This design was run with modified .lib files in place of the original ASAP7 PDK's. Gate delays, capacitances and power were changed (see the excerpt below), so these are not the results of the original ASAP7. The PDK's .lef, .gds and wire RC files are unchanged.

==> src/rtl/irc_tx_arbiter.sv <==
// rtl/irc_tx_arbiter.sv - outbound IRC line arbiter: PONG priority, round-robin users, 510-byte truncation, CR LF append
// Optional build macro: IRC_FLOOD_GUARD_EN enables an idle gap of GAP_CYCLES after each non-PONG line.
module irc_tx_arbiter #(
    parameter int N_REQ       = 3,
    parameter int MAX_PAYLOAD = 510,
    parameter int GAP_CYCLES  = 64
) (
    input  logic                       clk,
    input  logic                       rst,
    input  logic [N_REQ-1:0]           req_valid,
    input  logic [8*N_REQ-1:0]         req_data,
    input  logic [N_REQ-1:0]           req_last,
    output logic [N_REQ-1:0]           req_ready,
    output logic                       out_valid,
    output logic [7:0]                 out_data,
    input  logic                       out_ready,
    output logic [$clog2(N_REQ)-1:0]   grant_id,
    output logic                       busy,
    output logic                       trunc_pulse
);

    localparam int         GW       = $clog2(N_REQ);
    localparam logic [9:0] CNT_LAST = 10'(MAX_PAYLOAD - 1);
    localparam logic [9:0] CNT_SAT  = 10'h3FF;

    typedef enum logic [2:0] {
        S_IDLE  = 3'd0,
        S_PASS  = 3'd1,
        S_DRAIN = 3'd2,
        S_CR    = 3'd3,
        S_LF    = 3'd4
    } state_t;

    state_t          state_q, state_d;
    logic [GW-1:0]   grant_q, grant_d;
    logic [GW-1:0]   rr_ptr_q, rr_ptr_d;
    logic [9:0]      byte_cnt_q, byte_cnt_d;

    logic            g_valid;
    logic [7:0]      g_data;
    logic            g_last;
    logic            rr_found;
    logic [GW-1:0]   rr_pick;
    logic            gap_block;

`ifdef IRC_FLOOD_GUARD_EN
    localparam int GAPW = $clog2(GAP_CYCLES + 1);
    logic [GAPW-1:0] gap_q, gap_d;

    assign gap_block = (gap_q != '0);

    // Gap counter: reloads after a non-PONG line completes, then counts down to zero
    always_comb begin
        gap_d = (gap_q != '0) ? gap_q - 1'b1 : '0;
        if (state_q == S_LF && out_ready && grant_q != '0) begin
            gap_d = GAPW'(GAP_CYCLES);
        end
    end

    // Gap counter register
    always_ff @(posedge clk) begin
        if (rst) begin
            gap_q <= '0;
        end else begin
            gap_q <= gap_d;
        end
    end
`else
    logic unused_gap_cfg;
    assign gap_block      = 1'b0;
    assign unused_gap_cfg = (GAP_CYCLES > 0);
`endif

    // Mux out the granted port's stream signals
    always_comb begin
        g_valid = 1'b0;
        g_data  = 8'h00;
        g_last  = 1'b0;
        for (int i = 0; i < N_REQ; i++) begin
            if (grant_q == GW'(i)) begin
                g_valid = req_valid[i];
                g_data  = req_data[8*i +: 8];
                g_last  = req_last[i];
            end
        end
    end

    // Round-robin candidate among ports 1..N_REQ-1, starting after rr_ptr
    always_comb begin
        int p;
        rr_found = 1'b0;
        rr_pick  = '0;
        p        = 0;
        for (int k = 1; k < N_REQ; k++) begin
            p = int'(rr_ptr_q) + k;
            if (p >= N_REQ) begin
                p = p - (N_REQ - 1);
            end
            for (int i = 1; i < N_REQ; i++) begin
                if (i == p && !rr_found && req_valid[i]) begin
                    rr_found = 1'b1;
                    rr_pick  = GW'(i);
                end
            end
        end
    end

    // State register and datapath registers
    always_ff @(posedge clk) begin
        if (rst) begin
            state_q    <= S_IDLE;
            grant_q    <= '0;
            rr_ptr_q   <= GW'(N_REQ - 1);
            byte_cnt_q <= '0;
        end else begin
            state_q    <= state_d;
            grant_q    <= grant_d;
            rr_ptr_q   <= rr_ptr_d;
            byte_cnt_q <= byte_cnt_d;
        end
    end

    // Next-state logic: arbitration, payload counting, truncation, CR LF sequencing
    always_comb begin
        state_d    = state_q;
        grant_d    = grant_q;
        rr_ptr_d   = rr_ptr_q;
        byte_cnt_d = byte_cnt_q;
        case (state_q)
            S_IDLE: begin
                if (req_valid[0]) begin
                    grant_d    = '0;
                    byte_cnt_d = '0;
                    state_d    = S_PASS;
                end else if (!gap_block && rr_found) begin
                    grant_d    = rr_pick;
                    byte_cnt_d = '0;
                    state_d    = S_PASS;
                end
            end
            S_PASS: begin
                if (g_valid && out_ready) begin
                    if (byte_cnt_q != CNT_SAT) begin
                        byte_cnt_d = byte_cnt_q + 10'd1;
                    end
                    if (g_last) begin
                        state_d = S_CR;
                    end else if (byte_cnt_q == CNT_LAST) begin
                        state_d = S_DRAIN;
                    end
                end
            end
            S_DRAIN: begin
                if (g_valid && g_last) begin
                    state_d = S_CR;
                end
            end
            S_CR: begin
                if (out_ready) begin
                    state_d = S_LF;
                end
            end
            S_LF: begin
                if (out_ready) begin
                    state_d = S_IDLE;
                    if (grant_q != '0) begin
                        rr_ptr_d = grant_q;
                    end
                end
            end
            default: begin
                state_d = S_IDLE;
            end
        endcase
    end

    // Output logic: passthrough in PASS, silent accept in DRAIN, fixed CR/LF beats
    always_comb begin
        out_valid   = 1'b0;
        out_data    = 8'h00;
        req_ready   = '0;
        trunc_pulse = 1'b0;
        case (state_q)
            S_PASS: begin
                out_valid = g_valid;
                out_data  = g_data;
                for (int i = 0; i < N_REQ; i++) begin
                    if (grant_q == GW'(i)) begin
                        req_ready[i] = out_ready;
                    end
                end
                trunc_pulse = g_valid && out_ready && !g_last && (byte_cnt_q == CNT_LAST);
            end
            S_DRAIN: begin
                for (int i = 0; i < N_REQ; i++) begin
                    if (grant_q == GW'(i)) begin
                        req_ready[i] = 1'b1;
                    end
                end
            end
            S_CR: begin
                out_valid = 1'b1;
                out_data  = 8'h0D;
            end
            S_LF: begin
                out_valid = 1'b1;
                out_data  = 8'h0A;
            end
            default: begin
                out_valid = 1'b0;
            end
        endcase
        busy     = (state_q != S_IDLE);
        grant_id = grant_q;
    end

endmodule

==> config.mk <==
export PLATFORM = asap7
export DESIGN_NAME = irc_tx_arbiter
export DESIGN_NICKNAME = d
export VERILOG_FILES = /design/src/rtl/irc_tx_arbiter.sv
export SDC_FILE = /design/constraint.sdc
export NUM_CORES = 1
export LEC_CHECK = 0
export BUFFER_PORTS_ARGS = -buffer_cell BUFx4_ASAP7_75t_R
export CAP_MARGIN = 20
export CORE_MARGIN = 1.5
export CORE_UTILIZATION = 49
export CORNER = TC
export CTS_BUF_LIST = BUFx8_ASAP7_75t_R
export DETAILED_ROUTE_END_ITERATION = 10
export PLACE_DENSITY = 0.78
export RECOVER_POWER = 50
export SLEW_MARGIN = 20
export SYNTH_ARGS = -nofsm -noshare
export SYNTH_HDL_FRONTEND = slang
export SYNTH_SLANG_ARGS = --single-unit
export TC_NLDM_LIB_FILES = /design/modified/asap7sc7p5t_AO_RVT_TT_nldm_211120.lib /design/modified/asap7sc7p5t_INVBUF_RVT_TT_nldm_220122.lib /design/modified/asap7sc7p5t_OA_RVT_TT_nldm_211120.lib /design/modified/asap7sc7p5t_SIMPLE_RVT_TT_nldm_211120.lib /design/modified/asap7sc7p5t_SEQ_RVT_TT_nldm_220123.lib
export TNS_END_PERCENT = 30
==> constraint.sdc <==
# times in ps, capacitances in fF
create_clock -name clk -period 228 [get_ports clk]
set_clock_uncertainty 20 [all_clocks]
set_input_delay 11.4 -clock clk [delete_from_list [all_inputs] [get_ports clk]]
set_output_delay 11.4 -clock clk [all_outputs]
set_load 2 [all_outputs]
==> asap7_excerpts/config.mk <==
# From asap7/config.mk (excerpt)
# A value set with ?= is a default, which the design's own settings replace.
export DONT_USE_CELLS          = *x1p*_ASAP7* *xp*_ASAP7*
export DONT_USE_CELLS          += SDF* ICG*
export PLACE_DENSITY ?= 0.60
export MIN_ROUTING_LAYER       ?= M2
export MIN_CLK_ROUTING_LAYER   ?= M4
export MAX_ROUTING_LAYER       ?= M7
==> asap7_excerpts/tech.lef <==
# From asap7/lef/asap7_tech_1x_201209.lef (excerpt)
LAYER M2
  TYPE ROUTING ;
  DIRECTION HORIZONTAL ;
  WIDTH 0.018 ;
  PITCH 0.045 0.036 ;
END M2
LAYER M3
  TYPE ROUTING ;
  DIRECTION VERTICAL ;
  PITCH 0.036 ;
  WIDTH 0.018 ;
END M3
LAYER M4
  TYPE ROUTING ;
  DIRECTION HORIZONTAL ;
  PITCH 0.048 ;
  WIDTH 0.024 ;
END M4
LAYER M5
  TYPE ROUTING ;
  DIRECTION VERTICAL ;
  PITCH 0.048 ;
  WIDTH 0.024 ;
END M5
LAYER M6
  TYPE ROUTING ;
  DIRECTION HORIZONTAL ;
  PITCH 0.064 ;
  WIDTH 0.032 ;
END M6
LAYER M7
  TYPE ROUTING ;
  DIRECTION VERTICAL ;
  PITCH 0.064 ;
  WIDTH 0.032 ;
  TYPE ROUTING ;
  DIRECTION VERTICAL ;
END M7
# From asap7/lef/asap7sc7p5t_28_R_1x_220121a.lef (excerpt)
SITE asap7sc7p5t
  CLASS CORE ;
  SIZE 0.054 BY 0.270 ;
END asap7sc7p5t
==> asap7_excerpts/setRC.tcl <==
# From asap7/setRC.tcl (excerpt)
# Resistance in kohm and capacitance in fF, per um of wire. Final timing uses extracted values instead.
set_layer_rc -layer M2 -resistance 4.62311E-02 -capacitance 1.84542E-01
set_layer_rc -layer M3 -resistance 3.63251E-02 -capacitance 1.53955E-01
set_layer_rc -layer M4 -resistance 2.03083E-02 -capacitance 1.89434E-01
set_layer_rc -layer M5 -resistance 1.93005E-02 -capacitance 1.71593E-01
set_layer_rc -layer M6 -resistance 1.18619E-02 -capacitance 1.76146E-01
set_layer_rc -layer M7 -resistance 1.25311E-02 -capacitance 1.47030E-01
set_wire_rc -signal -resistance 3.23151E-02 -capacitance 1.73323E-01
set_wire_rc -clock -resistance 5.13971E-02 -capacitance 1.44549E-01
==> asap7_excerpts/modified/cells.lib <==
/* modified .lib (not the original values) */
/* An excerpt, not the whole library; the values are the modified ones that the flow read. Cells:
   for some kinds of gate, the type with the most total area after synthesis of run 1. Some cells of
   the worst setup path after layout of run 1 are included. Delay tables are given for some arcs of
   that path, cut to the rows and columns near its slews and loads. The other tables are samples,
   cut to their first index points. All files have the units and conditions of the first. Everything
   else is left out. */
/* /design/modified/asap7sc7p5t_AO_RVT_TT_nldm_211120.lib (modified) */
library (asap7sc7p5t_AO_RVT_TT_nldm_211120) {
  delay_model : table_lookup;
  capacitive_load_unit (1,ff);
  leakage_power_unit : "1pW";
  time_unit : "1ps";
  voltage_unit : "1V";
  nom_voltage : 0.7;
  lu_table_template (delay_template_7x7_x1) {
    variable_1 : input_net_transition;
    variable_2 : total_output_net_capacitance;
  }
  power_lut_template (power_template_7x7_x1) {
    variable_1 : input_transition_time;
    variable_2 : total_output_net_capacitance;
  }
  cell (AO21x1_ASAP7_75t_R) {
    area : 0.08748;
    leakage_power () {
      value : 168.653;
    }
    pin (Y) {
      direction : output;
      function : "(A1 * A2) + (B)";
      timing () {
        related_pin : "A1";
        timing_sense : positive_unate;
        timing_type : combinational;
        cell_rise (delay_template_7x7_x1) {
          index_1 ("5, 10, 20");
          index_2 ("0.72, 1.44");
          values ( \
            "11.6117, 13.8907", \
            "12.3832, 14.6612", \
            "13.8005, 16.0809" \
          );
        }
      }
      internal_power () {
        related_pin : "B";
        when : "(!A1 * !A2)";
        rise_power (power_template_7x7_x1) {
          index_1 ("5, 10");
          index_2 ("0.72, 1.44, 2.88");
          values ( \
            "0.131394, 0.136664, 0.140979", \
            "0.125986, 0.130958, 0.135431" \
          );
        }
      }
    }
    pin (A1) {
      direction : input;
      capacitance : 0.411459;
    }
    pin (A2) {
      direction : input;
      capacitance : 0.421815;
    }
    pin (B) {
      direction : input;
      capacitance : 0.422345;
    }
  }
}
/* /design/modified/asap7sc7p5t_INVBUF_RVT_TT_nldm_220122.lib (modified) */
library (asap7sc7p5t_INVBUF_RVT_TT_nldm_211120) {
  lu_table_template (delay_template_7x7_x1) {
    variable_1 : input_net_transition;
    variable_2 : total_output_net_capacitance;
  }
  cell (BUFx2_ASAP7_75t_R) {
    area : 0.0729;
    leakage_power () {
      value : 140.519;
    }
    pin (Y) {
      direction : output;
      function : "A";
    }
    pin (A) {
      direction : input;
      capacitance : 0.411395;
    }
  }
  cell (BUFx6f_ASAP7_75t_R) {
    area : 0.1458;
    pin (Y) {
      direction : output;
      function : "A";
      timing () {
        related_pin : "A";
        timing_sense : positive_unate;
        timing_type : combinational;
        cell_rise (delay_template_7x7_x1) {
          index_1 ("10, 20");
          index_2 ("2.88, 5.76");
          values ( \
            "10.6729, 12.2437", \
            "12.8216, 14.3859" \
          );
        }
      }
    }
    pin (A) {
      direction : input;
      capacitance : 0.92621;
    }
  }
  cell (INVx1_ASAP7_75t_R) {
    area : 0.04374;
    leakage_power () {
      value : 75.715;
    }
    pin (Y) {
      direction : output;
      function : "!A";
      timing () {
        related_pin : "A";
        timing_sense : negative_unate;
        timing_type : combinational;
        cell_rise (delay_template_7x7_x1) {
          index_1 ("5, 10, 20");
          index_2 ("0.72, 1.44");
          values ( \
            "4.90408, 6.98729", \
            "6.17655, 8.24729", \
            "8.23117, 10.8407" \
          );
        }
      }
    }
    pin (A) {
      direction : input;
      capacitance : 0.607529;
    }
  }
}
/* /design/modified/asap7sc7p5t_OA_RVT_TT_nldm_211120.lib (modified) */
library (asap7sc7p5t_OA_RVT_TT_nldm_211120) {
  lu_table_template (delay_template_7x7_x1) {
    variable_1 : input_net_transition;
    variable_2 : total_output_net_capacitance;
  }
  cell (OA21x2_ASAP7_75t_R) {
    area : 0.10206;
    leakage_power () {
      value : 314.745;
    }
    pin (Y) {
      direction : output;
      function : "(A1 * B) + (A2 * B)";
      timing () {
        related_pin : "A1";
        timing_sense : positive_unate;
        timing_type : combinational;
        cell_rise (delay_template_7x7_x1) {
          index_1 ("5, 10");
          index_2 ("1.44, 2.88");
          values ( \
            "13.4623, 15.8161", \
            "14.433, 16.7852" \
          );
        }
      }
    }
    pin (A1) {
      direction : input;
      capacitance : 0.521403;
    }
    pin (A2) {
      direction : input;
      capacitance : 0.549798;
    }
    pin (B) {
      direction : input;
      capacitance : 0.538295;
    }
  }
}
/* /design/modified/asap7sc7p5t_SIMPLE_RVT_TT_nldm_211120.lib (modified) */
library (asap7sc7p5t_SIMPLE_RVT_TT_nldm_211120) {
  lu_table_template (delay_template_7x7_x1) {
    variable_1 : input_net_transition;
    variable_2 : total_output_net_capacitance;
  }
  power_lut_template (power_template_7x7_x1) {
    variable_1 : input_transition_time;
    variable_2 : total_output_net_capacitance;
  }
  cell (AND2x2_ASAP7_75t_R) {
    area : 0.08748;
    leakage_power () {
      value : 178.245;
    }
    pin (Y) {
      direction : output;
      function : "(A * B)";
      internal_power () {
        related_pin : "B";
        rise_power (power_template_7x7_x1) {
          index_1 ("5, 10, 20");
          index_2 ("1.44, 2.88");
          values ( \
            "0.225875, 0.236101", \
            "0.221512, 0.231626", \
            "0.213654, 0.219523" \
          );
        }
      }
    }
    pin (A) {
      direction : input;
      capacitance : 0.328662;
    }
    pin (B) {
      direction : input;
      capacitance : 0.357899;
    }
  }
  cell (AND5x1_ASAP7_75t_R) {
    area : 0.11664;
    pin (Y) {
      direction : output;
      function : "(A * B * C * D * E)";
      timing () {
        related_pin : "A";
        timing_sense : positive_unate;
        timing_type : combinational;
        cell_rise (delay_template_7x7_x1) {
          index_1 ("5, 10, 20");
          index_2 ("5.76, 11.52");
          values ( \
            "36.3422, 51.8735", \
            "37.0748, 52.5968", \
            "38.5979, 54.1418" \
          );
        }
      }
    }
    pin (A) {
      direction : input;
      capacitance : 0.350509;
    }
    pin (B) {
      direction : input;
      capacitance : 0.31801;
    }
    pin (C) {
      direction : input;
      capacitance : 0.317379;
    }
    pin (D) {
      direction : input;
      capacitance : 0.318358;
    }
    pin (E) {
      direction : input;
      capacitance : 0.343416;
    }
  }
  cell (NAND2x1_ASAP7_75t_R) {
    area : 0.08748;
    leakage_power () {
      value : 98.5343;
    }
    pin (Y) {
      direction : output;
      function : "(!A) + (!B)";
      timing () {
        related_pin : "A";
        timing_sense : negative_unate;
        timing_type : combinational;
        cell_rise (delay_template_7x7_x1) {
          index_1 ("5, 10, 20");
          index_2 ("0.72, 1.44, 2.88");
          values ( \
            "10.4809, 13.4747, 19.314", \
            "12.2134, 15.3055, 21.1254", \
            "15.9082, 18.942, 24.834" \
          );
        }
      }
    }
    pin (A) {
      direction : input;
      capacitance : 0.851557;
    }
    pin (B) {
      direction : input;
      capacitance : 0.851685;
    }
  }
  cell (NOR2x1_ASAP7_75t_R) {
    area : 0.08748;
    leakage_power () {
      value : 73.0359;
    }
    pin (Y) {
      direction : output;
      function : "(!A * !B)";
    }
    pin (A) {
      direction : input;
      capacitance : 0.690938;
    }
    pin (B) {
      direction : input;
      capacitance : 0.701854;
    }
  }
  cell (NOR3x1_ASAP7_75t_R) {
    area : 0.16038;
    pin (Y) {
      direction : output;
      function : "(!A * !B * !C)";
      timing () {
        related_pin : "A";
        timing_sense : negative_unate;
        timing_type : combinational;
        cell_rise (delay_template_7x7_x1) {
          index_1 ("5, 10, 20");
          index_2 ("0.72, 1.44");
          values ( \
            "9.98805, 13.2447", \
            "11.456, 14.803", \
            "14.0685, 17.9175" \
          );
        }
      }
    }
    pin (A) {
      direction : input;
      capacitance : 0.90793;
    }
    pin (B) {
      direction : input;
      capacitance : 0.881965;
    }
    pin (C) {
      direction : input;
      capacitance : 0.852288;
    }
  }
  cell (OR3x1_ASAP7_75t_R) {
    area : 0.08748;
    leakage_power () {
      value : 97.7986;
    }
    pin (Y) {
      direction : output;
      function : "(A) + (B) + (C)";
    }
    pin (A) {
      direction : input;
      capacitance : 0.579679;
    }
    pin (B) {
      direction : input;
      capacitance : 0.542001;
    }
    pin (C) {
      direction : input;
      capacitance : 0.542281;
    }
  }
  cell (OR4x1_ASAP7_75t_R) {
    area : 0.10206;
    pin (Y) {
      direction : output;
      function : "(A) + (B) + (C) + (D)";
      timing () {
        related_pin : "D";
        timing_sense : positive_unate;
        timing_type : combinational;
        cell_fall (delay_template_7x7_x1) {
          index_1 ("10, 20, 40");
          index_2 ("0.72, 1.44, 2.88, 5.76");
          values ( \
            "33.5393, 37.1511, 43.0232, 52.8598", \
            "35.1986, 38.829, 44.7005, 54.5308", \
            "38.2355, 41.8553, 47.6971, 57.5243" \
          );
        }
      }
    }
    pin (A) {
      direction : input;
      capacitance : 0.584252;
    }
    pin (B) {
      direction : input;
      capacitance : 0.540818;
    }
    pin (C) {
      direction : input;
      capacitance : 0.536821;
    }
    pin (D) {
      direction : input;
      capacitance : 0.555887;
    }
  }
  cell (OR5x1_ASAP7_75t_R) {
    area : 0.11664;
    pin (Y) {
      direction : output;
      function : "(A) + (B) + (C) + (D) + (E)";
      timing () {
        related_pin : "B";
        timing_sense : positive_unate;
        timing_type : combinational;
        cell_fall (delay_template_7x7_x1) {
          index_1 ("5, 10, 20");
          index_2 ("0.72, 1.44");
          values ( \
            "35.8592, 39.8785", \
            "36.7973, 40.8406", \
            "38.6859, 42.7334" \
          );
        }
      }
    }
    pin (A) {
      direction : input;
      capacitance : 0.506328;
    }
    pin (B) {
      direction : input;
      capacitance : 0.460274;
    }
    pin (C) {
      direction : input;
      capacitance : 0.458646;
    }
    pin (D) {
      direction : input;
      capacitance : 0.459263;
    }
    pin (E) {
      direction : input;
      capacitance : 0.495825;
    }
  }
}
/* /design/modified/asap7sc7p5t_SEQ_RVT_TT_nldm_220123.lib (modified) */
library (asap7sc7p5t_SEQ_RVT_TT_nldm_220123) {
  lu_table_template (delay_template_7x7) {
    variable_1 : input_net_transition;
    variable_2 : total_output_net_capacitance;
  }
  power_lut_template (passive_power_template_7x1) {
    variable_1 : input_transition_time;
  }
  cell (DFFHQNx1_ASAP7_75t_R) {
    area : 0.2916;
    leakage_power () {
      value : 326.227;
    }
    pin (QN) {
      direction : output;
      function : "IQN";
      timing () {
        related_pin : "CLK";
        timing_sense : non_unate;
        timing_type : rising_edge;
        cell_fall (delay_template_7x7) {
          index_1 ("5, 10");
          index_2 ("0.72, 1.44");
          values ( \
            "43.5806, 48.6039", \
            "45.2499, 50.2718" \
          );
        }
      }
    }
    pin (CLK) {
      direction : input;
      capacitance : 0.427262;
      internal_power () {
        when : "(!D * !QN)";
        fall_power (passive_power_template_7x1) {
          index_1 ("5, 10, 20");
          values ( \
            "0.654174, 0.650262, 0.643537" \
          );
        }
      }
    }
    pin (D) {
      direction : input;
      capacitance : 0.50294;
    }
    ff (IQN,IQNN) {
      clocked_on : "CLK";
      next_state : "!D";
    }
  }
}
Results with the modified .lib:
Use of the excerpt's cells after synthesis of run 1
cells by type
  cell type         number  area (um^2)
  DFFHQNx1          17      4.957
  AO21x1            21      1.837
  AND2x2            20      1.750
  OA21x2            14      1.429
  OR3x1             13      1.137
  BUFx2             15      1.094
  INVx1             20      0.875
  NOR2x1            10      0.875
  AND5x1            4       0.467
  OR4x1             3       0.306
  BUFx6f            2       0.292
  NAND2x1           3       0.262
  NOR3x1            1       0.160
  OR5x1             1       0.117
  other types (21)  54      6.371
  all cells         198     21.928

Worst setup path after layout of run 1, arc by arc
Extracted parasitics: loads include the wires, and delays are computed at the effective capacitance, not at the whole load.

launch
  path kind = reg2out
  launch clock arrival = 28.0 ps

arcs
  cell type  pins       edges         input wire delay (ps)  input slew (ps)  load (fF)  arc delay (ps)  arrival at the output (ps)
  DFFHQNx1   CLK -> QN  rise -> fall  0.0                    9.4              1.22       48.5            76.5
  OR4x1      D -> Y     fall -> fall  0.1                    22.0             1.66       39.9            116.5
  OR5x1      B -> Y     fall -> fall  0.2                    18.7             1.05       40.3            157.0
  NOR3x1     A -> Y     fall -> rise  0.1                    16.5             1.07       14.9            172.0
  AND5x1     A -> Y     rise -> rise  0.1                    20.0             1.18       26.2            198.3
  BUFx6f     A -> Y     rise -> rise  0.1                    13.3             2.16       10.9            209.4

at the end point
  arrival time = 209.6 ps
  required time = 196.6 ps
  slack = -13.0 ps

Results with the modified .lib:
==> summary.md, run 1 <==
| Metric | Value |
|---|---|
| Slew headroom | 84.9% |
| Maximum fanout along the worst path | 2 |
| Via-to-Cell Ratio | 6.39 |
| Fraction of layout cells with a size suffix above 1 | 52.2% |
| Die W | 9.69 µm |
| M3 Routed Length | 252 µm |
| Pre-CTS setup slack | -9.31 ps |
| # H-tree levels | 1 |
| # clock sinks | 17 |
| Clock root buffer | BUFx8 |
| M4 WL post-DR | 55 µm |
| Yosys reg bits | 17 |
| Wl on M2 | 176 µm |
| Routed WL | ~520 µm |
| Avg Synthesized Cell Area | 0.111 µm² |
| Leakage | 37.3 nW |
| First-pass GRT wire length | 860 µm |
| Rows | 24 |
| Final Worst Setup Slack | -13.0 ps |
| Critical path's slowest cell | DFFHQNx1 |
| Routed len/inst | 1.65 µm |
| IO Count | 49 |
| Worst setup SP type | register |
| Mapped Nets | 231 |
| Chip Height | 9.69 µm |
| Ys Warns | 1 |
| CP endpoint kind | output pin |
| Critical-path cell list | OR4x1 > OR5x1 > NOR3x1 > AND5x1 > BUFx6f |
| Ys flop type | DFFHQNx1 |
| Worst hold slack | 0.156 ps |
| Via count | 2020 |
| Async set-or-reset flop fraction in the synthesized netlist | 0% |
| Worst VDD drop | about 6.0 mV |
| Post-synthesis cell type count | 35 |
| Pins Over Slew Limit | 0 |
| Worst setup path category | reg -> out |
| Starting DRC count in detailed routing | 27 |
| Global Route Usage Sum | ~7% |
| Failing checks | negative setup slack |
| Setup violators final | 12 |
| Diode count | 0 |
| DRC | 0 |
| Area of the core | around 43 µm² |
| Syn Inst Count | just under 200 |
| Dpl cells | between 300 and 400 |
| Storage element area | just under 5 µm² |
| Status | complete, but fails checks |
| CTS clock-pin slew for the worst setup and hold paths | 9 ps |
| Hold path cells | 4 |
| RSZ-0062 raised after global routing | yes |
| Fin util | 70.8% |
| Fillers | 241 |
| CP Data Arrival Time | ~210 ps |
| Worst-Skew Late Latency | 28 ps |
| Cell area after synthesis | 21.9 µm² |
| Hold Violations, Final | 0 |
| Fmax | 4.15 GHz |
| Min-delay worst type | in -> reg |
| Number of I/O port buffers | 48 |
| Max cap viols | 0 |
| CTS tree | done |
| Slew @ Worst Pin | 48.2 ps |
| Finished Layout Cells | 316 |
| Final period util | 106% |
| Drt pass-1 iters | 2 |
| RePlAce Congestion | slightly below 0.5 |
| Num CTS Buffers | 3 |
| Multi-input logic area | 14.7 µm² |
| P per Cell Area | 22400 mW/mm² |
| Reg2Reg Depth | 8 |
| CP required | 197 ps |
| Antenna Violating Nets Remaining | 0 |
| Starting density of the core | between 50% and 60% |
| Die area | roughly 94 µm² |
| Largest net degree at the start of global routing | 17 |
| HPWL Detailed | 428 µm |
| Layout Nets | 302 |
| Total gr overflow | 0 |
| Tmin final | 241 ps |
| Max Buffers Root-to-Sink | 2 |
| Layout area overhead | 39.0% |
| Vias in the first global route | 1929 |
| CP max stage delay | about 49 ps |
| Sequential share of the synthesized area | 22.6% |
synthesized netlist by cell type (4+ instances only):
| library cell | n | share of area [%] |
|---|---|---|
| AO21x1 | 21 | 8.4 |
| AND2x2 | 20 | 8.0 |
| INVx1 | 20 | 4.0 |
| DFFHQNx1 | 17 | 23 |
| BUFx2 | 15 | 5.0 |
| OA21x2 | 14 | 6.5 |
| OR3x1 | 13 | 5.2 |
| AND3x1 | 12 | 4.8 |
| AO22x1 | 11 | 6.6 |
| NOR2x1 | 10 | 4.0 |
| OR2x2 | 5 | 2.0 |
| AND4x1 | 4 | 1.9 |
| AND5x1 | 4 | 2.1 |
power breakdown:
group / switching, mW / internal, mW
clock: 0.0265 / 0.0781
sequential: 0.00564 / 0.119
combinational: 0.147 / 0.305
total: 0.179 / 0.502
cell families after synthesis:
family / synth area share [%]
simple gates: 35.6
compound gates: 31.1
buf+inv: 10.7
flops: 22.6
layout make-up:
class | count | area share [%]
repair buffers | 84 | 26.3
inverters | 20 | 2.92
flip-flops and latches | 17 | 16.3
clock inverters | 1 | 0.144
clock buffers | 3 | 1.72
multi-input cells | 143 | 48.1
well taps | 48 | 4.59
final timing paths:
check / start / endpoint / slack (ps)
worst max-delay path: byte_cnt_q[4] / trunc_pulse / -13
worst min register to register: byte_cnt_q[9] / byte_cnt_q[9] / 29
worst min-delay path: out_ready / byte_cnt_q[4] / 0.2
worst max register to register: byte_cnt_q[4] / byte_cnt_q[1] / -12
sequential cells by signal, indices dropped and copies added (netlist names):
register and flops:
grant_id 2, rr_ptr_q 2, state_q 3, byte_cnt_q 10
stage by stage:
| step | power, mW | setup TNS, ps | cell area (µm²) |
|---|---|---|---|
| after floorplan | 0.429 | -108 | 21.9 |
| after global placement | 0.567 | -17.5 | 29.2 |
| after detailed placement | 0.568 | -22.9 | 29.2 |
| after CTS | 0.686 | -56.4 | 30.6 |
| after global routing | 0.702 | -152 | 30.5 |
| final | 0.681 | -83.6 | 30.5 |
worst max-delay path: cells and delay by family, from the launching register on:
| family | cells | cell delay (ps) |
|---|---|---|
| flops | 1 | 49 |
| simple gates | 4 | 121 |
| buf+inv | 1 | 11 |
cells in the final DEF, fill, tap and decap left out, types with 3 or more instances in the layout:
| master | netlist | routed |
|---|---|---|
| OR2x2 | 5 | 5 |
| OR3x1 | 13 | 12 |
| DFFHQNx1 | 17 | 17 |
| AO21x1 | 21 | 21 |
| AO22x1 | 11 | 10 |
| AND5x1 | 4 | 4 |
| NAND2x1 | 3 | 3 |
| OA21x2 | 14 | 14 |
| BUFx8 | 0 | 3 |
| BUFx2 | 15 | 10 |
| BUFx4 | 0 | 47 |
| AND2x2 | 20 | 20 |
| AND3x1 | 12 | 12 |
| INVx1 | 20 | 20 |
| AND4x1 | 4 | 4 |
| NOR2x1 | 10 | 10 |
| OR4x1 | 3 | 3 |
| OA211x2 | 3 | 3 |
| BUFx3 | 1 | 25 |
repair_timing:
action                                  4_1_cts  5_1_grt
hold endpoints to repair                     11        0
resized for setup                             7        0
hold buffers                                  7        0
cloned                                        0        0
endpoints found under the setup margin        7       17
pin swaps                                    12       11
setup buffers                                 2        0
layer usage:
layer  part of all wire, %  up-vias  GRT usage, %
M1                       -      840             -
M5                     6.7        0          3.11
M2                      34     1018          15.0
M4                      11       40          2.77
M3                      48      122          14.0
M6                       0        0             0
M7                       0        -             0
Power figures use the tool's default switching activity.
==> run 2: changes to the inputs <==
--- a/config.mk
+++ b/config.mk
@@ -8,11 +8,11 @@
 export BUFFER_PORTS_ARGS = -buffer_cell BUFx4_ASAP7_75t_R
 export CAP_MARGIN = 20
 export CORE_MARGIN = 1.5
-export CORE_UTILIZATION = 49
+export CORE_UTILIZATION = 35
 export CORNER = TC
 export CTS_BUF_LIST = BUFx8_ASAP7_75t_R
 export DETAILED_ROUTE_END_ITERATION = 10
-export PLACE_DENSITY = 0.78
+export PLACE_DENSITY = 0.6
 export RECOVER_POWER = 50
 export SLEW_MARGIN = 20
 export SYNTH_ARGS = -nofsm -noshare
Results with the modified .lib:
==> run 2 against run 1 <==
  * The flow still finishes with violations (negative setup slack)
  * Worst setup slack got worse by 1.6 ps
  * Sequential power hardly changed
  * Register-to-register slack improved by 2 ps
  * Critical path type unchanged
  * Largest cell class unchanged
  * Highest routed layer unchanged
==> summary.md, run 2 (synthesis gave the netlist of run 1 again) <==
| Metric | Value |
|---|---|
| Status | complete, but fails checks |
| Failing checks | negative setup slack |
| Via count | 2161 |
| Largest Register | byte_cnt_q |
| Tmin final | 243 ps |
| Fillers | 355 |
| CP Data Arrival Time | between 200 and 250 ps |
| Pins Over Slew Limit | 0 |
| Slew headroom | 86.4% |
| CP max stage delay | 48 ps |
| DRC | 0 |
| # H-tree levels | 1 |
| CTS clock-pin slew for the worst setup and hold paths | about 9.4 ps |
| Area of the core | 59.6 µm² |
| Hold path cells | 5 |
| Die area | 119 µm² |
| Layout area overhead | 43.3% |
| Hold Violations, Final | 0 |
| P per Cell Area | 22200 mW/mm² |
| Fraction of layout cells with a size suffix above 1 | 53.8% |
| Via-to-Cell Ratio | 6.53 |
| Starting DRC count in detailed routing | 31 |
| CP required | ~200 ps |
| Setup violators final | 13 |
| Number of I/O port buffers | 48 |
| Maximum fanout along the worst path | 2 |
| Diode count | 0 |
| Antenna Violating Nets Remaining | 0 |
| Fmax | 4.12 GHz |
| Routed len/inst | 1.70 µm |
| Layout Nets | 309 |
| Critical path's slowest cell | DFFHQNx1 |
| Hold wc startpoint | req_valid[0] |
| # clock sinks | 17 |
| Total gr overflow | 0 |
| Worst r2r src | byte_cnt_q[4] |
| Max Buffers Root-to-Sink | 2 |
| Placed Area | 29.6 µm² |
| HPWL Detailed | ~450 µm |
| Worst setup path category | reg -> out |
| Reg2Reg Setup Slack | -10 ps |
| Drt pass-1 iters | 2 |
| Fin util | a little over half |
| Worst VDD drop | 4.68 mV |
| RSZ-0062 raised after global routing | yes |
| Max reg flops | 10 |
| CP endpoint kind | output pin |
| Worst R2R End | byte_cnt_q[1] |
| Max cap viols | 0 |
| Min-delay worst type | in -> reg |
| Clock root buffer | BUFx8 |
| Global Route Usage Sum | 5.73% |
| Critical-path cell list | OR4x1 > OR5x1 > NOR3x1 > AND5x1 > BUFx6f |
| Num CTS Buffers | 3 |
| Chip Height | between 10 and 15 µm |
| Starting density of the core | 36.8% |
| Reg2Reg Depth | 8 |
| Commonest non-fill, non-tap cells in the layout | BUFx4 (46), BUFx3 (27), AO21x1 (21), AND2x2 (20), INVx1 (19) |
| Die W | 10.9 µm |
| Vias in the first global route | 1942 |
| Leakage | 38.7 nW |
| Final instance area | around 31 µm² |
| First-pass GRT wire length | 908 µm |
| Sum Neg Setup Slack | -77.0 ps |
| CTS tree | done |
| Largest net degree at the start of global routing | 17 |
| Worst-Skew Late Latency | 28 ps |
| Pre-CTS setup slack | -10.1 ps |
| Routed WL | 562 µm |
| Final Worst Setup Slack | -14.5 ps |
| IO Count | between 40 and 50 |
| Commonest non-fill, non-tap cell in the layout | BUFx4 |
| Top Registers | byte_cnt_q x10, state_q x3 |
| Slew @ Worst Pin | 43.5 ps |
| Rows | 28 |
| Final period util | 106% |
| Worst setup SP type | register |
| RePlAce Congestion | 0.551 |
| Hold endpoint | grant_id[0] |
==> run 2: cell count changes in the layout (fill, tap and decap cells not counted) <==
cell    change
BUFx6f      +2
INVx1       -1
BUFx4f      +1
BUFx3       +2
BUFx2       +3
BUFx4       -1
INVx2       +1
==> run 2: per-stage QoR <==
step           std cells  power [mW]  hold WS (ps)
5_1_grt              331       0.719          1.59
6_report             331       0.698          1.87
3_3_place_gp         313       0.575          12.1
4_1_cts              329       0.694          1.72
3_5_place_dp         313       0.575          11.9
2_1_floorplan        198       0.429          2.44
==> run 2: what timing repair did <==
item | CTS | global route
hold buffers | 10 | 0
gates resized for setup | 5 | 4
gates cloned | 0 | 0
hold endpoints to repair | 12 | 0
setup buffers | 2 | 2
endpoints found under the setup margin | 7 | 15
pin swaps | 9 | 9
==> run 2: how the worst max path moves through the flow <==
| stage | slack, ps | to | from | depth (start not counted) |
|---|---|---|---|---|
| floorplan | -20 | byte_cnt_q[7] | byte_cnt_q[0] | 6 |
| global placement | -9 | state_q[1] | byte_cnt_q[7] | 6 |
| detailed placement | -10 | state_q[1] | byte_cnt_q[7] | 6 |
| CTS | -14 | trunc_pulse | byte_cnt_q[4] | 5 |
| global route | -20 | trunc_pulse | byte_cnt_q[4] | 5 |
| finish | -15 | trunc_pulse | byte_cnt_q[4] | 5 |
==> run 2: cell type report <==
class                           instances  area [µm²]  area share (%)
Clock buffer                            3       0.525            1.67
Clock inverter                          1      0.0583           0.186
Timing Repair Buffer                   91        8.70            27.7
Tap cell                               56        1.63            5.20
Sequential cell                        17        4.96            15.8
Inverter                               20       0.889            2.83
Multi-Input combinational cell        143        14.7            46.6
==> run 2: per-layer routing <==
layer	share of wire (%)	wire length (µm)	GRT usage, %	up-vias
M4	6.9	39	1.66	43
M3	48	270	10.8	138
M5	6.8	38	2.85	0
M1	-	-	-	854
M2	38	213	12.6	1126
M7	0	0	0	-
M6	0	0	0	0
==> run 2: critical path, delay by kind of cell, from the launching register on <==
family,cells,cell delay [ps]
DFF,1,48
and+or+nand+nor,4,123
buffers and inverters,1,11
==> run 2: report_power, final <==
part | switching, mW | internal (mW)
clock network | 0.0282 | 0.0787
logic | 0.153 | 0.315
registers | 0.00280 | 0.119
total | 0.184 | 0.513
==> run 3: changes to the inputs <==
--- a/config.mk
+++ b/config.mk
@@ -5,6 +5,7 @@
 export SDC_FILE = /design/constraint.sdc
 export NUM_CORES = 1
 export LEC_CHECK = 0
+export ABC_AREA = 1
 export BUFFER_PORTS_ARGS = -buffer_cell BUFx4_ASAP7_75t_R
 export CAP_MARGIN = 20
 export CORE_MARGIN = 1.5
@@ -12,8 +13,8 @@
 export CORNER = TC
 export CTS_BUF_LIST = BUFx8_ASAP7_75t_R
 export DETAILED_ROUTE_END_ITERATION = 10
-export PLACE_DENSITY = 0.6
-export RECOVER_POWER = 50
+export PLACE_DENSITY = 0.59
+export RECOVER_POWER = 100
 export SLEW_MARGIN = 20
 export SYNTH_ARGS = -nofsm -noshare
 export SYNTH_HDL_FRONTEND = slang
Results with the modified .lib:
==> run 3 against run 2 <==
  * The run ends with negative hold slack unresolved
  * Global-route usage up 0.24 points
  * Non-clock buffer count down 21
  * Power up 18%
  * Clock power about the same
  * Sequential power up 15%
  * Die area up 5.9%
  * Register-to-register slack better by 27 ps
  * Sequential share of layout area down 0.26 points
  * Worst setup slack better by 21 ps
  * First-iteration DRC count unchanged
  * Design area up 1.7%
  * Synthesized area up 8.1%
  * Critical endpoint unchanged
  * Largest power group unchanged
==> summary.md, run 3 <==
| Metric | Value |
|---|---|
| Cell area after synthesis | 23.7 µm² |
| Fmax | 4.52 GHz |
| Reg2Reg Depth | 8 |
| Chip Height | 11.2 µm |
| Final Worst Setup Slack | 6.96 ps |
| Storage element area | slightly below 5 µm² |
| Leakage | 37.6 nW |
| Max Buffers Root-to-Sink | 2 |
| P per Cell Area | roughly 26000 mW/mm² |
| Worst VDD drop | ~4.3 mV |
| Mapped Nets | roughly 250 |
| Post-synth top cells | INVx1 (34), AND3x1 (26), AO21x1 (22) |
| Starting DRC count in detailed routing | 31 |
| Number of I/O port buffers | 48 |
| Starting density of the core | 35.7% |
| Failing checks | negative hold slack |
| Routed len/inst | 1.75 µm |
| Crit path max-delay family | simple AND/OR/NAND/NOR gates |
| Critical-path cell list | BUFx3 > AND3x1 > AOI21x1 > AND2x2 > NOR2x1 > AND5x1 > BUFx4 |
| Worst R2R End | byte_cnt_q[0] |
| Worst setup SP type | register |
| Global Route Usage Sum | roughly 6.0% |
| DRC | 0 |
| Num CTS Buffers | 3 |
| IO Count | 49 |
| Drt pass-1 iters | 2 |
| Commonest non-fill, non-tap cell in the layout | BUFx4 |
| Slew headroom | 81.6% |
| Largest Register | byte_cnt_q |
| Sequential share of the synthesized area | 20.9% |
| WP depth | 7 |
| Largest net degree at the start of global routing | 13 |
| GR Util M3 | 11.8% |
| Antenna Violating Nets Remaining | 0 |
| HPWL Detailed | 492 µm |
| Resize count post-CTS | 0 |
| Syn Inst Count | ~220 |
| Worst r2r src | rr_ptr_q[1] |
| Hold path cells | 5 |
| RePlAce Congestion | 0.539 |
| Pins Over Slew Limit | 0 |
| Hold Violations, Final | 1 |
| Fin util | 48.0% |
| RSZ-0062 raised after global routing | no |
| Worst setup path category | reg -> out |
| CTS clock-pin slew for the worst setup and hold paths | 9 ps |
| Ys flop type | DFFHQNx1 |
| CP required | 197 ps |
| Critical path's slowest cell | DFFHQNx1 |
| Routed WL | 599 µm |
| Pre-CTS setup slack | 22.6 ps |
| Avg Synthesized Cell Area | ~0.11 µm² |
| M4 Usage GRT | 1.03% |
| CTS tree | done |
| Diode count | 0 |
| Vias in the first global route | 1972 |
| Ys Warns | 1 |
| Clock root buffer | BUFx8 |
| Yosys top cell by area | DFFHQNx1 |
| Tmin final | 221 ps |
| Final period util | 96.9% |
| Sum Neg Setup Slack | 0 ps |
| M4 WL post-DR | 35 µm |
| Crit path to | trunc_pulse |
| Synth area leaders | DFFHQNx1 (21%), AOI21x1 (10%), AND3x1 (9.6%), OAI21x1 (8.9%), AO21x1 (8.1%) |
| M3 Routed Length | roughly 280 µm |
| Global routing's busiest layer | M2 |
| Multi-input logic area | 16.3 µm² |
| Max reg flops | 10 |
| Area of the core | 66.5 µm² |
| CP Launch Point | grant_id[1] |
| Async set-or-reset flop fraction in the synthesized netlist | 0% |
| # H-tree levels | 1 |
| Die area | 126 µm² |
| Layout Nets | roughly 320 |
| Rows | 30 |
| Worst hold slack | -0.367 ps |
| Post-synthesis cell type count | 24 |
| Top-count cell post-synth | INVx1 |
| Fraction of layout cells with a size suffix above 1 | between 30% and 40% |
| Via-to-Cell Ratio | 6.10 |
| Total gr overflow | 0 |
| Min-delay worst type | in -> reg |
| Setup violators final | 0 |
| # clock sinks | 17 |
| Synth top area share | 20.9% |
| Die W | 11.2 µm |
| First-pass GRT wire length | 973 µm |
| Yosys reg bits | 17 |
| Worst-Skew Late Latency | 28 ps |
| Final instance area | 31.9 µm² |
| Status | complete, but fails checks |
| Buffers and inverters on the worst path | 2 |
| Layout area overhead | 34.7% |
| GR Util M2 | between 10 and 15% |
| Slew @ Worst Pin | 58.8 ps |
| Wl on M2 | 270 µm |
| Maximum fanout along the worst path | 3 |
| Reg2Reg Setup Slack | roughly 17 ps |
| CP max stage delay | 54 ps |
| CP endpoint kind | output pin |
| CP Data Arrival Time | about 190 ps |
| Top Registers | byte_cnt_q x10, state_q x3 |
| Via count | 2091 |
| Fillers | 350 |
| Max cap viols | 0 |
| Commonest non-fill, non-tap cells in the layout | BUFx4 (48), INVx1 (36), AND3x1 (26), AO21x1 (22), AOI21x1 (21) |
| Placed Area | just over 30 µm² |
[run 3: cell count changes in the layout (fill, tap and decap cells not counted), sizes merged, moves of 11 or more]
cell / change
BUF: -21
AOI21: +19
INV: +17
OAI21: +17
AND3: +14
OR3: -14
AO22: -11
[run 3: layout make-up]
class	instances	area share (%)
clock buffer	3	1.64
sequential	17	15.5
timing repair buffer	70	21.1
tap	60	5.48
inverter	37	5.20
clock inverter	1	0.137
multi-input combinational	155	50.9
[run 3: logic make-up after synthesis]
kind of cell	after synthesis	synth area share [%]
AO/OA/AOI/OAI	84	41.1
flip-flops	17	20.9
buffers and inverters	47	10.2
AND/OR/NAND/NOR	71	27.8
[run 3: timing repair]
item | 4_1_cts | 5_1_grt
setup buffers | 2 | 0
endpoints found under the hold margin | 14 | 0
hold buffers | 8 | 0
endpoints found under the setup margin | 1 | 0
[run 3: tightest hold or removal path, stage by stage]
cell	delay (ps)
BUFx4	14
AOI221x1	15
OAI21x1	7
AOI21x1	6
AOI211x1	5
[run 3: metrics by stage]
step                      cells  hold slack [ps]  total power [mW]
final                       343           -0.367             0.821
after global routing        343             1.80             0.854
after CTS                   343            0.279             0.830
after detailed placement    329             8.41             0.712
after global placement      329             8.49             0.710
after floorplan             219            -10.0             0.540
[run 3: how the worst min path moves through the flow]
stage,from,to,slack (ps)
global route,req_last[1],state_q[0],2
CTS,req_last[1],state_q[0],0.3
global placement,rst,byte_cnt_q[4],8
finish,req_last[1],state_q[0],-0.4
floorplan,rst,rr_ptr_q[1],-10
detailed placement,rst,byte_cnt_q[4],8
[run 3: routing by layer]
layer  vias up  share of wire (%)
M4          12                5.8
M5           0                2.2
M2        1123                 45
M7           -                  0
M3          86                 47
M6           0                  0
M1         870                  -
[run 3: where the power goes]
part / total (mW) / leakage [nW] / internal (mW) / switching, mW
clock network: 0.106 / 0.776 / 0.0781 / 0.0274
registers: 0.140 / 5.32 / 0.130 / 0.0100
logic: 0.575 / 31.5 / 0.332 / 0.243
total: 0.821 / 37.6 / 0.541 / 0.280
